==> src/rtl/seq_slice_comparator.sv <==
// Slice-serial unsigned magnitude comparator, LS slice first.
// Registered gt/lt/eq cascade seeded from gti/lti/eqi.
module seq_slice_comparator #(
  parameter int SLICE_W    = 6,
  parameter int NUM_SLICES = 4
) (
  input  logic               clk,
  input  logic               rst_n,
  input  logic               start,
  input  logic               gti,
  input  logic               lti,
  input  logic               eqi,
  input  logic [SLICE_W-1:0] a_slice,
  input  logic [SLICE_W-1:0] b_slice,
  input  logic               slice_valid,
  output logic               slice_ready,
  input  logic               abort,
  output logic               busy,
  output logic               done,
  output logic               result_valid,
  output logic               gto,
  output logic               lto,
  output logic               eqo
);

  localparam int CW = (NUM_SLICES > 1) ? $clog2(NUM_SLICES) : 1;
  localparam logic [CW-1:0] LAST = CW'(NUM_SLICES - 1);

  typedef enum logic [1:0] {
    IDLE = 2'd0,
    RUN  = 2'd1,
    DONE = 2'd2
  } state_t;

  state_t        r_state, w_state;
  logic [CW-1:0] r_cnt, w_cnt;
  logic          r_gt, r_lt, r_eq;
  logic          w_gt, w_lt, w_eq;
  logic          r_ready, w_ready;
  logic          r_busy, w_busy;
  logic          r_done, w_done;
  logic          r_rv, w_rv;
  logic          w_hs;
  logic          w_a_gt, w_a_lt;

  assign w_hs   = slice_valid & r_ready;
  assign w_a_gt = a_slice > b_slice;
  assign w_a_lt = a_slice < b_slice;

  always_comb begin
    w_state = r_state;
    w_cnt   = r_cnt;
    w_gt    = r_gt;
    w_lt    = r_lt;
    w_eq    = r_eq;
    w_ready = r_ready;
    w_busy  = r_busy;
    w_done  = 1'b0;
    w_rv    = r_rv;
    unique case (r_state)
      IDLE, DONE: begin
        if (start) begin
          w_state = RUN;
          w_cnt   = '0;
          w_rv    = 1'b0;
          w_busy  = 1'b1;
          w_ready = 1'b1;
          // eq seed dominates, then gt, then lt
          w_eq = eqi | ~(gti | lti);
          w_gt = ~eqi & gti;
          w_lt = ~eqi & ~gti & lti;
        end
      end
      RUN: begin
        if (w_hs) begin
          if (w_a_gt) begin
            w_gt = 1'b1;
            w_lt = 1'b0;
            w_eq = 1'b0;
          end else if (w_a_lt) begin
            w_gt = 1'b0;
            w_lt = 1'b1;
            w_eq = 1'b0;
          end
          if (r_cnt == LAST) begin
            w_state = DONE;
            w_cnt   = '0;
            w_ready = 1'b0;
            w_busy  = 1'b0;
            w_done  = 1'b1;
            w_rv    = 1'b1;
          end else begin
            w_cnt = r_cnt + 1'b1;
          end
        end
      end
      default: w_state = IDLE;
    endcase
    if (abort) begin
      w_state = IDLE;
      w_cnt   = '0;
      w_gt    = 1'b0;
      w_lt    = 1'b0;
      w_eq    = 1'b1;
      w_ready = 1'b0;
      w_busy  = 1'b0;
      w_done  = 1'b0;
      w_rv    = 1'b0;
    end
  end

  always_ff @(posedge clk or negedge rst_n) begin
    if (!rst_n) begin
      r_state <= IDLE;
      r_cnt   <= '0;
      r_gt    <= 1'b0;
      r_lt    <= 1'b0;
      r_eq    <= 1'b1;
      r_ready <= 1'b0;
      r_busy  <= 1'b0;
      r_done  <= 1'b0;
      r_rv    <= 1'b0;
    end else begin
      r_state <= w_state;
      r_cnt   <= w_cnt;
      r_gt    <= w_gt;
      r_lt    <= w_lt;
      r_eq    <= w_eq;
      r_ready <= w_ready;
      r_busy  <= w_busy;
      r_done  <= w_done;
      r_rv    <= w_rv;
    end
  end

  assign slice_ready  = r_ready;
  assign busy         = r_busy;
  assign done         = r_done;
  assign result_valid = r_rv;
  assign gto          = r_gt;
  assign lto          = r_lt;
  assign eqo          = r_eq;

endmodule

==> config.mk <==
export PLATFORM = ihp-sg13g2
export DESIGN_NAME = seq_slice_comparator
export DESIGN_NICKNAME = d
export VERILOG_FILES = /design/src/rtl/seq_slice_comparator.sv
export SDC_FILE = /design/constraint.sdc
export NUM_CORES = 1
export LEC_CHECK = 0
export BUFFER_PORTS_ARGS = -buffer_cell sg13g2_buf_2
export CORE_AREA = 24 24 87 90
export CTS_CLUSTER_DIAMETER = 60
export DETAILED_ROUTE_END_ITERATION = 6
export DIE_AREA = 0 0 111 114
export GPL_TIMING_DRIVEN = 0
export SKIP_LAST_GASP = 1
export SYNTH_ARGS = -nofsm -noshare
export SYNTH_HDL_FRONTEND = slang
export SYNTH_SLANG_ARGS = --single-unit
==> constraint.sdc <==
create_clock -name clk -period 1.5 [get_ports clk]
set_input_delay 0.075 -clock clk [delete_from_list [all_inputs] [get_ports clk]]
set_output_delay 0.075 -clock clk [all_outputs]
set_load 0.01 [all_outputs]
# After elaboration in Yosys (flattened, before gate mapping)
# Index checks and enable logic that the tools add are counted.
# W data, S select, Z words.
[classes]
magnitude_cmp = 2
n_bitwise = 9
muxes = 41
n_eq_ne = 7
n_addsub = 1
n_reduce_logical = 7
[op_table]
columns = ["op", "count"]
rows = [
  ["$mux W1", 26],
  ["$mux W2", 8],
  ["$pmux W1 S2", 5],
  ["$ne A3 B3 Y1 const B", 3],
  ["$pmux W2 S2", 2],
  ["$reduce_and A4 Y1", 2],
  ["$gt A6 B6 Y1", 1],
  ["$lt A6 B6 Y1", 1],
  ["$reduce_and A3 Y1", 2],
  ["$and A1 B1 Y1", 4],
  ["$eq A2 B2 Y1 const B", 2],
  ["$ne A4 B4 Y1 const B", 1],
  ["$not A1 Y1", 3],
  ["$reduce_bool A3 Y1", 1],
  ["$add A2 B1 Y2 const B", 1],
  ["$eq A2 B1 Y1 const B", 1],
  ["$logic_not A2 Y1", 1],
  ["$or A1 B1 Y1", 2],
  ["$reduce_or A2 Y1", 1],
]
[totals]
out_inout_bits = 7
register_bits = 10

# Longest topological paths before layout
# Gate-level depths: netlist of the first run.
[depth]
ltp_word = 6
mapped_depth = 6
depth_no_buf = 6

# Least setup slack after synthesis of the first run
# No wires, ideal clock.
[synth_path]
path_kind = "register -> register"
start = "reg r_state[0]"
end = "reg r_gt (netlist: gto)"
required_ps = 1375
slack_ps = 558
arrival_time_ps = 817
stages_incl_launch_ff = 7
n_path_buf = 0
cell_sequence = "dfrbpq_1 > nand2b_1 > nor2_1 > nor3_1 > a21o_2 > a221oi_1 > nor3_2"
[synth_via]
elab_chain_len = 4
elab_cells_between_ends = 11
cone_classes = "5 x eq/ne; 2 x mux; 4 x reduce/logical"
[synth_rtl]
columns = ["element", "line", "text"]
rows = [
  ["start: declaration", "35", "state_t r_state, w_state;"],
  ["start signal: assignment", "124", "r_state <= w_state;"],
  ["$eq A2 B2 Y1 or $logic_not A2 Y1 (tied branches)", "60", "unique case (r_state)"],
  ["$reduce_or A2 Y1", "60", ""],
  ["$ne A3 B3 Y1 (no line), or another cell as far along", "-", ""],
  ["$reduce_and A4 Y1 (no line) or $mux W1 (tied branches)", "-", ""],
  ["end signal: assignment", "126", "r_gt <= w_gt;"],
  ["end: declaration", "37", "logic r_gt, r_lt, r_eq;"],
]
# Parallel ways exist; a longest one is shown, timed or not.
# A chain may end at the register's enable or synchronous reset.

# Worst setup path after layout of the first run
[layout_path]
start = "reg r_state[0]"
end = "reg r_lt (netlist: lto)"
[layout_via]
elab_chain_len = 4
elab_cells_between_ends = 11
cone_classes = "5 x eq/ne; 2 x mux; 4 x reduce/logical"
[layout_rtl]
columns = ["element", "line", "text"]
rows = [
  ["$eq A2 B2 Y1 or $logic_not A2 Y1 (tied branches)", "60", ""],
  ["$reduce_or A2 Y1", "60", ""],
  ["$ne A3 B3 Y1 (no line), or another cell as far along", "-", ""],
  ["$reduce_and A4 Y1 (no line) or $mux W1 (tied branches)", "-", ""],
  ["end signal: assignment", "127", "r_lt <= w_lt;"],
  ["end: declaration", "37", ""],
]
# Parallel ways exist; a longest one is shown, timed or not.

==> summary.md, run 1 <==
| Metric | Value |
|---|---|
| Outcome | `finished clean` |
| RSZ-0062 raised after global routing | `no` |
| Post-CTS setup buffers | `0` |
| Clock Latency Late Sink | `160 ps` |
| Share of cells above drive strength 1 | `0.292` |
| Die area | `12700 µm²` |
| Metal3 wire len | `858 µm` |
| CP required | `1540 ps` |
| Sw frac | `0.193` |
| Power Total | `569 µW` |
| Post-synthesis xor/xnor area fraction | `0.0490` |
| CTS Hold Bufs | `0` |
| Critical path endpoint category | `flip-flop` |
| Remaining DRCs | `0` |
| Worst-margin pin slew | `224 ps` |
| Syn Area/Cell | `14.3 µm²` |
| Top sig layer | `Metal4` |
| Power Dens Cells | `391 nW/µm²` |
| Fin Setup TNS | `0 ps` |
| Core ar. | `3800 µm²` |
| Data arrival, critical path | `1180 ps` |
| Worst setup SP type | `flip-flop` |
| Sequential area share after synthesis | `0.413` |
| Routed Metal4 length | `55 µm` |
| Final min period | `1140 ps` |
| Setup slack, reg-to-reg | `360 ps` |
| Ant diodes | `0` |
| Metal2 WL | `1830 µm` |
| Dpl cells | `110` |
| Main area contributors after synthesis | `dfrbpq_1 41%, nor2_1 8.6%, a21oi_1 5.4%` |
| Setup Viol. Count Final | `0` |
| Clock Skew | `1.37 ps` |
| CTS resizes | `0` |
| Leak | `0.150 µW` |
| Final critical-path setup slack | `363 ps` |
| Routed len/inst | `24.2 µm` |
| Simple-Gate Fraction of Synth Area | `0.299` |
| Logic gate share of total power | `0.162` |
| CTS root buf | `buf_2` |
| FP Rows | `16` |
| Final Non-Filler Cells | `113` |
| Synthesis-stage register bit count | `10` |
| Critical path class | `flip-flop to flip-flop` |
| Routed Antenna Nets | `0` |
| Commonest non-fill, non-tap cell in the layout | `buf_2` |
| Post-Synthesis Cells | `83` |
| Via density per instance | `5.78` |
| GRT Overall Usage | `0.0316` |
| Total gr overflow | `0` |
| Final Hold Fails | `0` |
| Hold Path Class | `input port to flip-flop` |
| IO Count | `27` |
| Post-Syn Area | `1180 µm²` |
| Post-synthesis compound-gate area fraction | `0.190` |
| Syn_nets | `103` |
| Largest net degree at the start of global routing | `9` |
| F_max | `879 MHz` |
| Warnings from Yosys | `1` |
| Leading area contributor after synthesis | `dfrbpq_1` |
| RePlAce Congestion | `0.470` |
| Pre-antenna DRT Iters | `4` |
| Die extent in x | `111 µm` |
| Final Max Slew Viols | `0` |
| Slew HR | `0.911` |
| Post-synthesis mux area share | `0` |
| Peak VDD IR | `2.15 mV` |
| Layout area overhead | `22.7%` |
| Effective utilization at floorplan | `0.312` |
| Worst-path fanout max | `8` |
| CTS clock-pin slew for the worst setup and hold paths | `60 ps` |
| Routed WL | `2740 µm` |
| First-pass GRT wire length | `4340 µm` |
| Max-fanout violation count | `0` |
| Area share of the largest cell type after synthesis | `0.413` |
| Vias in the first global route | `675` |
| PortBufs | `25` |
| Sequential share of power | `0.672` |
| Power share of the clock group | `0.166` |
| Pint | `459 µW` |
| Max-cap violation count | `0` |
| # Taps | `0` |
| DP Wirelength | `2320 µm` |
| Die Height | `114 µm` |
| Initial antenna violation count | `0` |
| Library cells used by synthesis | `24` |
| # nets final | `135` |
| DP Worst Slack | `402 ps` |
| Largest family of logic cells by synthesized area | `simple AND/OR/NAND/NOR gates` |
| Commonest non-fill, non-tap cells in the layout | `28 x buf_2, 14 x nor2_1, 10 x dfrbpq_1` |
| Fin crit share | `0.758` |
| Clk sink count | `10` |
| CTS buffer count | `3` |
| CTS tree | `done` |
| DRT iter0 DRCs | `44` |
| Sw power | `110 µW` |
| Max H-tree Level | `1` |
| DR vias | `653` |
| Clk buf depth | `2` |
## registers in the layout, indices dropped and copies added (netlist names)
register / cells
result_valid: 1
gto: 1
lto: 1
busy: 1
r_cnt: 2
eqo: 1
r_state: 2
done: 1
## worst paths after layout
path	endpoint	cells after the start	startpoint
max	lto$_DFFE_PN0P_	6	r_state[0]$_DFFE_PN0P_
min	r_state[1]$_DFFE_PN0P_	2	abort
max reg2reg	lto$_DFFE_PN0P_	6	r_state[0]$_DFFE_PN0P_
min reg2reg	eqo$_DFFE_PN1P_	2	eqo$_DFFE_PN1P_
max in group asynchronous	lto$_DFFE_PN0P_	2	rst_n
min in group asynchronous	r_cnt[0]$_DFFE_PN0P_	1	rst_n
## worst max-delay path, cell delays in order, from the launching register on
cell and delay [ps]:
dfrbpq_1 280, nand2b_1 190, nor2_1 90, nor3_1 70
a21o_2 170, a221oi_1 110, a21o_1 110
## synth_stat cells
library cell,n
nor4_1,1
dfrbpq_1,10
a21o_1,3
nor2_1,14
a221oi_1,3
a22oi_1,1
nor3_1,4
nor2b_1,4
buf_1,2
nand2b_1,6
a21o_2,1
a21oi_1,7
nand3_1,1
nand2_1,1
nand4_1,2
xor2_1,1
xnor2_1,3
nand2b_2,1
or2_2,1
inv_1,8
nor4_2,1
o21ai_1,6
nor3_2,1
nand3b_1,1
## layout make-up
cell class                 instances  area (µm²)
buffer                             2        14.5
clock buffer                       3        27.2
fill                             259        2350
inverter                           8        43.5
multi-input combinational         63         637
sequential                        10         490
timing repair buffer              27         241
## power by group through the flow
stage,Combinational (µW),Sequential [µW],Clock (µW)
3_5_place_dp,92.7,388,0
2_1_floorplan,47.6,388,0
6_report,92.4,382,94.2
3_3_place_gp,88.2,387,0
4_1_cts,93.3,382,97.5
5_1_grt,103,382,107
## per-layer routing
| layer | track usage | up-vias |
|---|---|---|
| Metal5 | 0 | - |
| Metal4 | 0 | 0 |
| Metal3 | 0.0355 | 9 |
| Metal2 | 0.100 | 290 |
| Metal1 | - | 354 |
## kinds of logic after synthesis
family / after synthesis
simple gates: 38
compound gates: 21
flops: 10
buf+inv: 10
xor+xnor: 4
## per-stage QoR
| step | hold slack [ps] | area [µm²] | utilization |
|---|---|---|---|
| finish | 63.4 | 1450 | 0.382 |
| floorplan | 172 | 1180 | - |
| global route | 70.9 | 1450 | 0.382 |
| CTS | 67.9 | 1450 | 0.382 |
| detailed placement | 244 | 1430 | 0.375 |
| global placement | 292 | 1410 | 0.371 |
Note: power is estimated with default switching activity, not from simulation.
==> run 2: changes to the inputs <==
==> constraint.sdc (replaced) <==
create_clock -name clk -period 1 [get_ports clk]
set_input_delay 0.05 -clock clk [delete_from_list [all_inputs] [get_ports clk]]
set_output_delay 0.05 -clock clk [all_outputs]
set_load 0.01 [all_outputs]
==> summary.md, run 2 (same netlist as run 1, synthesis figures left out) <==
| Metric | Value |
|---|---|
| Dpl cells | `110 (unchanged)` |
| Critical path endpoint category | `flip-flop (unchanged)` |
| Hold Crit Depth | `2 (unchanged)` |
| CP required | `1040 ps (was 1540 ps)` |
| Power Dens Cells | `561 nW/µm² (was 391 nW/µm²)` |
| Core ar. | `3800 µm² (unchanged)` |
| Data arrival, critical path | `1020 ps (was 1180 ps)` |
| Effective utilization at floorplan | `0.312 (unchanged)` |
| Critical path class | `flip-flop to flip-flop (unchanged)` |
| Final Max Slew Viols | `0 (unchanged)` |
| F_max | `1030 MHz (was 879 MHz)` |
| CTS clock-pin slew for the worst setup and hold paths | `60 ps (about the same)` |
| Slew HR | `0.907 (was 0.911)` |
| RSZ-0062 raised after global routing | `yes (was no)` |
| Peak VDD IR | `3.29 mV (was 2.15 mV)` |
| Worst setup SP type | `flip-flop (unchanged)` |
| Hold path startpoint | `abort (unchanged)` |
| Remaining DRCs | `0 (unchanged)` |
| Max-cap violation count | `0 (unchanged)` |
| Layout area overhead | `30.5% (was 22.7%)` |
| Pre-antenna DRT Iters | `4 (unchanged)` |
| FP Rows | `16 (unchanged)` |
| Setup Viol. Count Final | `0 (unchanged)` |
| RR Endpoint | `lto$_DFFE_PN0P_ (unchanged)` |
| DR vias | `705 (was 653)` |
| GRT Overall Usage | `0.0324 (was 0.0316)` |
| Clk buf depth | `2 (unchanged)` |
| Clock Skew | `2.49 ps (was 1.37 ps)` |
| DP Worst Slack | `-97.8 ps (was 402 ps)` |
| Commonest non-fill, non-tap cells in the layout | `29 x buf_2, 14 x nor2_1, 12 x buf_1 (was 28 x buf_2, 14 x nor2_1, 10 x dfrbpq_1)` |
| Top Registers | `r_cnt: 2 flops, r_state: 2 flops (unchanged)` |
| CTS buffer count | `3 (unchanged)` |
| Final Non-Filler Cells | `122 (was 113)` |
| DP Wirelength | `2320 µm (unchanged)` |
| DRT iter0 DRCs | `58 (was 44)` |
| CTS Hold Bufs | `0 (unchanged)` |
| Metal3 wire len | `874 µm (was 858 µm)` |
| Routed Metal4 length | `130 µm (was 55 µm)` |
| Max H-tree Level | `1 (unchanged)` |
| Power Total | `868 µW (was 569 µW)` |
| Final critical-path setup slack | `27.4 ps (was 363 ps)` |
| CTS root buf | `buf_2 (unchanged)` |
| Total gr overflow | `0 (unchanged)` |
| Clock Latency Late Sink | `160 ps (about the same)` |
| Metal2 WL | `1910 µm (was 1830 µm)` |
| Outcome | `finished clean (unchanged)` |
| Via density per instance | `5.78 (about the same)` |
| Commonest non-fill, non-tap cell in the layout | `buf_2 (unchanged)` |
| Min-Delay Endpoint | `r_cnt[1]$_DFFE_PN0P_ (was r_state[1]$_DFFE_PN0P_)` |
| Vias in the first global route | `686 (was 675)` |
| RR Startpoint | `r_state[1]$_DFFE_PN0P_ (was r_state[0]$_DFFE_PN0P_)` |
| Initial antenna violation count | `0 (unchanged)` |
| Max-fanout violation count | `0 (unchanged)` |
| # Taps | `0 (unchanged)` |
| Die extent in x | `111 µm (unchanged)` |
| Fin crit share | `0.973 (was 0.758)` |
| Finished Core Util | `0.406 (was 0.382)` |
| Leak | `0.145 µW (was 0.150 µW)` |
| # nets final | `144 (was 135)` |
| Die Height | `114 µm (unchanged)` |
| Setup slack, reg-to-reg | `30 ps (was 360 ps)` |
| Final Hold Fails | `0 (unchanged)` |
| Share of cells above drive strength 1 | `0.336 (was 0.292)` |
| Routed Antenna Nets | `0 (unchanged)` |
| Routed len/inst | `23.9 µm (was 24.2 µm)` |
| CTS tree | `done (unchanged)` |
| Hold Path Class | `input port to flip-flop (unchanged)` |
| Worst-margin pin slew | `233 ps (was 224 ps)` |
| Ant diodes | `0 (unchanged)` |
| Worst-path fanout max | `4 (was 8)` |
| IO Count | `27 (unchanged)` |
| Routed WL | `2910 µm (was 2740 µm)` |
| RePlAce Congestion | `0.470 (unchanged)` |
| Largest net degree at the start of global routing | `9 (unchanged)` |
| Clk sink count | `10 (unchanged)` |
| PortBufs | `25 (unchanged)` |
| First-pass GRT wire length | `4440 µm (was 4340 µm)` |
| Worst R2R Path Depth | `6 (unchanged)` |
| Final min period | `973 ps (was 1140 ps)` |
| Die area | `12700 µm² (unchanged)` |
run 2: cell types whose count changed in the layout (fill, tap and decap cells not counted), sizes merged:
cell / previous run / this run
buf: 32 / 41
run 2: per-stage QoR:
| stage | instance area (µm²) | hold WS [ps] | TNS (ps) |
|---|---|---|---|
| after CTS | 1480 | 42.7 | 0 |
| after detailed placement | 1430 | 219 | -231 |
| after global routing | 1550 | 44.4 | -36.4 |
| final | 1550 | 41.0 | 0 |
| after global placement | 1410 | 282 | -77.4 |
| after floorplan | 1180 | 147 | 0 |
run 2: layer usage:
metal   vias up  track usage  part of all wire
Metal3       28       0.0358              0.30
Metal2      303        0.103              0.65
Metal4        0            0             0.045
Metal1      374            -                 -
Metal5        -            0                 0
run 2: power by group:
| part | switching [µW] | internal [µW] |
|---|---|---|
| sequential | 8.90 | 564 |
| combinational | 79.4 | 72.3 |
| clock | 83.3 | 59.8 |
| total | 172 | 696 |
run 2: area by class of cell:
class | instances | area (µm²)
repair buffers | 36 | 308
fillers | 256 | 2260
multi-input cells | 63 | 657
inverters | 8 | 43.5
clock buffers | 3 | 27.2
flip-flops and latches | 10 | 495
plain buffers | 2 | 14.5
run 2: worst max path at each step:
stage | startpoint | to | cells after the start | slack [ps]
finish | r_state[1]$_DFFE_PN0P_ | lto$_DFFE_PN0P_ | 6 | 30
global route | r_state[1]$_DFFE_PN0P_ | lto$_DFFE_PN0P_ | 6 | -30
CTS | r_state[0]$_DFFE_PN0P_ | lto$_DFFE_PN0P_ | 6 | 5
detailed placement | r_state[0]$_DFFE_PN0P_ | lto$_DFFE_PN0P_ | 6 | -100
global placement | r_state[0]$_DFFE_PN0P_ | gto$_DFFE_PN0P_ | 6 | -40
floorplan | r_state[0]$_DFFE_PN0P_ | gto$_DFFE_PN0P_ | 6 | 60
run 2: worst max-delay path, stage by stage, from the launching register on:
cell      delay (ps)
dfrbpq_2         210
nand2b_2         100
buf_1            110
nor2_1            60
a21o_2           160
a221oi_1         110
a21o_1           110
run 2: timing repair:
item / in CTS / in global routing
setup buffers: 2 / 7
endpoints found under the setup margin: 3 / 6
gates resized for setup: 4 / 3
pin swaps: 0 / 1
==> run 3: changes to the inputs <==
--- a/config.mk
+++ b/config.mk
@@ -5,12 +5,13 @@
 export SDC_FILE = /design/constraint.sdc
 export NUM_CORES = 1
 export LEC_CHECK = 0
-export BUFFER_PORTS_ARGS = -buffer_cell sg13g2_buf_2
+export BUFFER_PORTS_ARGS = -buffer_cell sg13g2_buf_1
 export CORE_AREA = 24 24 87 90
+export CTS_BUF_LIST = sg13g2_buf_4
 export CTS_CLUSTER_DIAMETER = 60
 export DETAILED_ROUTE_END_ITERATION = 6
 export DIE_AREA = 0 0 111 114
-export GPL_TIMING_DRIVEN = 0
+export GPL_TIMING_DRIVEN = 1
 export SKIP_LAST_GASP = 1
 export SYNTH_ARGS = -nofsm -noshare
 export SYNTH_HDL_FRONTEND = slang
==> summary.md, run 3 (same netlist as run 1, synthesis figures left out) <==
| Metric | Value |
|---|---|
| Leak | `0.145 µW (about the same)` |
| Crit-path cells | `nand2b_2 -> nor2_1 -> nor3_1 -> a21o_2 -> a221oi_1 -> a21o_1 (was nand2b_2 -> buf_1 -> nor2_1 -> a21o_2 -> a221oi_1 -> a21o_1)` |
| Critical path endpoint category | `flip-flop (unchanged)` |
| Die area | `12700 µm² (unchanged)` |
| IO Count | `27 (unchanged)` |
| Pre-antenna DRT Iters | `4 (unchanged)` |
| Commonest non-fill, non-tap cells in the layout | `36 x buf_1, 14 x nor2_1, 9 x dfrbpq_1 (was 29 x buf_2, 14 x nor2_1, 12 x buf_1)` |
| F_max | `1100 MHz (was 1030 MHz)` |
| Worst R2R Path Depth | `6 (unchanged)` |
| RR Startpoint | `r_state[1]$_DFFE_PN0P_ (unchanged)` |
| Fin crit share | `0.913 (was 0.973)` |
| Via density per instance | `5.33 (was 5.78)` |
| CTS root buf | `buf_4 (was buf_2)` |
| Largest net degree at the start of global routing | `7 (was 9)` |
| PortBufs | `26 (was 25)` |
| CTS tree | `done (unchanged)` |
| Share of cells above drive strength 1 | `0.0917 (was 0.336)` |
| Worst path depth | `6 (unchanged)` |
| Layout area overhead | `25.4% (was 30.5%)` |
| CP required | `1050 ps (was 1040 ps)` |
| FP Rows | `16 (unchanged)` |
| Initial antenna violation count | `0 (unchanged)` |
| First-pass GRT wire length | `4130 µm (was 4440 µm)` |
| Die Height | `114 µm (unchanged)` |
| Total gr overflow | `0 (unchanged)` |
| Crit. Startpoint | `r_state[1]$_DFFE_PN0P_ (unchanged)` |
| Routed WL | `2640 µm (was 2910 µm)` |
| Finished Core Util | `0.391 (was 0.406)` |
| GRT Overall Usage | `0.0303 (was 0.0324)` |
| RSZ-0062 raised after global routing | `no (was yes)` |
| Setup Viol. Count Final | `0 (unchanged)` |
| DP Area | `1430 µm² (about the same)` |
| Final min period | `913 ps (was 973 ps)` |
| CP top delay family | `compound AO/OA/AOI/OAI gates (unchanged)` |
| Outcome | `finished clean (unchanged)` |
| Max-fanout violation count | `0 (unchanged)` |
| CTS clock-pin slew for the worst setup and hold paths | `40 ps (was 60 ps)` |
| Critical path class | `flip-flop to flip-flop (unchanged)` |
| Hold Crit Depth | `2 (unchanged)` |
| Critical path buffer and inverter count | `0 (was 1)` |
| DRT iter0 DRCs | `29 (was 58)` |
| Max H-tree Level | `1 (unchanged)` |
| # nets final | `142 (was 144)` |
| CTS buffer count | `3 (unchanged)` |
| Commonest non-fill, non-tap cell in the layout | `buf_1 (was buf_2)` |
| Filler cell count | `266 (was 256)` |
| Die extent in x | `111 µm (unchanged)` |
| Clock Skew | `1.02 ps (was 2.49 ps)` |
| Clk sink count | `10 (unchanged)` |
| CTS Hold Bufs | `0 (unchanged)` |
| RePlAce Congestion | `0.471 (was 0.470)` |
| # Taps | `0 (unchanged)` |
| Core ar. | `3800 µm² (unchanged)` |
| Critical Path Slowest Stage Cell | `dfrbpq_1 (was dfrbpq_2)` |
| Worst-margin pin slew | `222 ps (was 233 ps)` |
| Hold path startpoint | `abort (unchanged)` |
| Final Hold Fails | `0 (unchanged)` |
| Effective utilization at floorplan | `0.312 (unchanged)` |
| Worst-path fanout max | `5 (was 4)` |
| Max-cap violation count | `0 (unchanged)` |
| Post-route cell area | `1490 µm² (was 1550 µm²)` |
| Peak VDD IR | `4.35 mV (was 3.29 mV)` |
| DP Wirelength | `2330 µm (was 2320 µm)` |
| Clock Latency Late Sink | `170 ps (was 160 ps)` |
| Routed Antenna Nets | `0 (unchanged)` |
| Final Max Slew Viols | `0 (unchanged)` |
| Slew HR | `0.911 (was 0.907)` |
| Hold Path Class | `input port to flip-flop (unchanged)` |
| Ant diodes | `0 (unchanged)` |
| Slowest stage delay, CP | `180 ps (was 210 ps)` |
| Power Dens Cells | `608 nW/µm² (was 561 nW/µm²)` |
| Vias in the first global route | `687 (was 686)` |
| Remaining DRCs | `0 (unchanged)` |
| Clk buf depth | `2 (unchanged)` |
| DR vias | `640 (was 705)` |
| Data arrival, critical path | `970 ps (was 1020 ps)` |
| Worst setup SP type | `flip-flop (unchanged)` |
| Top Registers | `r_cnt: 2 flops, r_state: 2 flops (unchanged)` |
| Routed len/inst | `22.0 µm (was 23.9 µm)` |
==> run 3: changes by cell type in the layout (fill, tap and decap cells not counted), sizes merged <==
cell	change
buf	-2
==> run 3: routing by layer <==
| metal | global-route usage | vias up | wire [µm] |
|---|---|---|---|
| Metal1 | - | 369 | - |
| Metal2 | 0.0937 | 267 | 1760 |
| Metal3 | 0.0358 | 4 | 836 |
| Metal4 | 0 | 0 | 43 |
| Metal5 | 0 | - | 0 |
==> run 3: timing repair <==
action	4_1_cts	5_1_grt
setup endpoints to repair	0	3
endpoints found under the hold margin	0	0
gates resized for setup	0	3
setup buffers	0	0
==> run 3: through the flow <==
stage | total power, µW | hold WS (ps) | instances | setup TNS (ps) | worst slack (ps)
final | 904 | 93.2 | 120 | 0 | 86.9
after global placement | 709 | 280 | 117 | -5.28 | -5.28
after global routing | 944 | 102 | 120 | 0 | 12.7
after detailed placement | 714 | 265 | 117 | -85.2 | -54.7
after CTS | 908 | 88.1 | 120 | 0 | 33.8
after floorplan | 653 | 147 | 83 | 0 | 57.7
==> run 3: power breakdown <==
group	internal [µW]	switching [µW]
Combinational	59.8	74.4
Clock	110	85.2
Sequential	566	8.23
Total	736	168
==> run 3: worst paths after layout <==
check / endpoint / slack, ps
hold reg to reg: eqo$_DFFE_PN1P_ / 300
setup / recovery: lto$_DFFE_PN0P_ / 90
max in group asynchronous: done$_DFF_PN0_ / 610
min in group asynchronous: busy$_DFFE_PN0P_ / 180
setup reg to reg: lto$_DFFE_PN0P_ / 90
hold / removal: gto$_DFFE_PN0P_ / 90
==> run 3: area by class of cell <==
type / instances / area, µm² / area share
repair buffers: 36 / 261 / 0.176
inverters: 8 / 43.5 / 0.0293
clock buffers: 3 / 43.5 / 0.0293
flip-flops and latches: 10 / 492 / 0.331
multi-input cells: 63 / 646 / 0.435
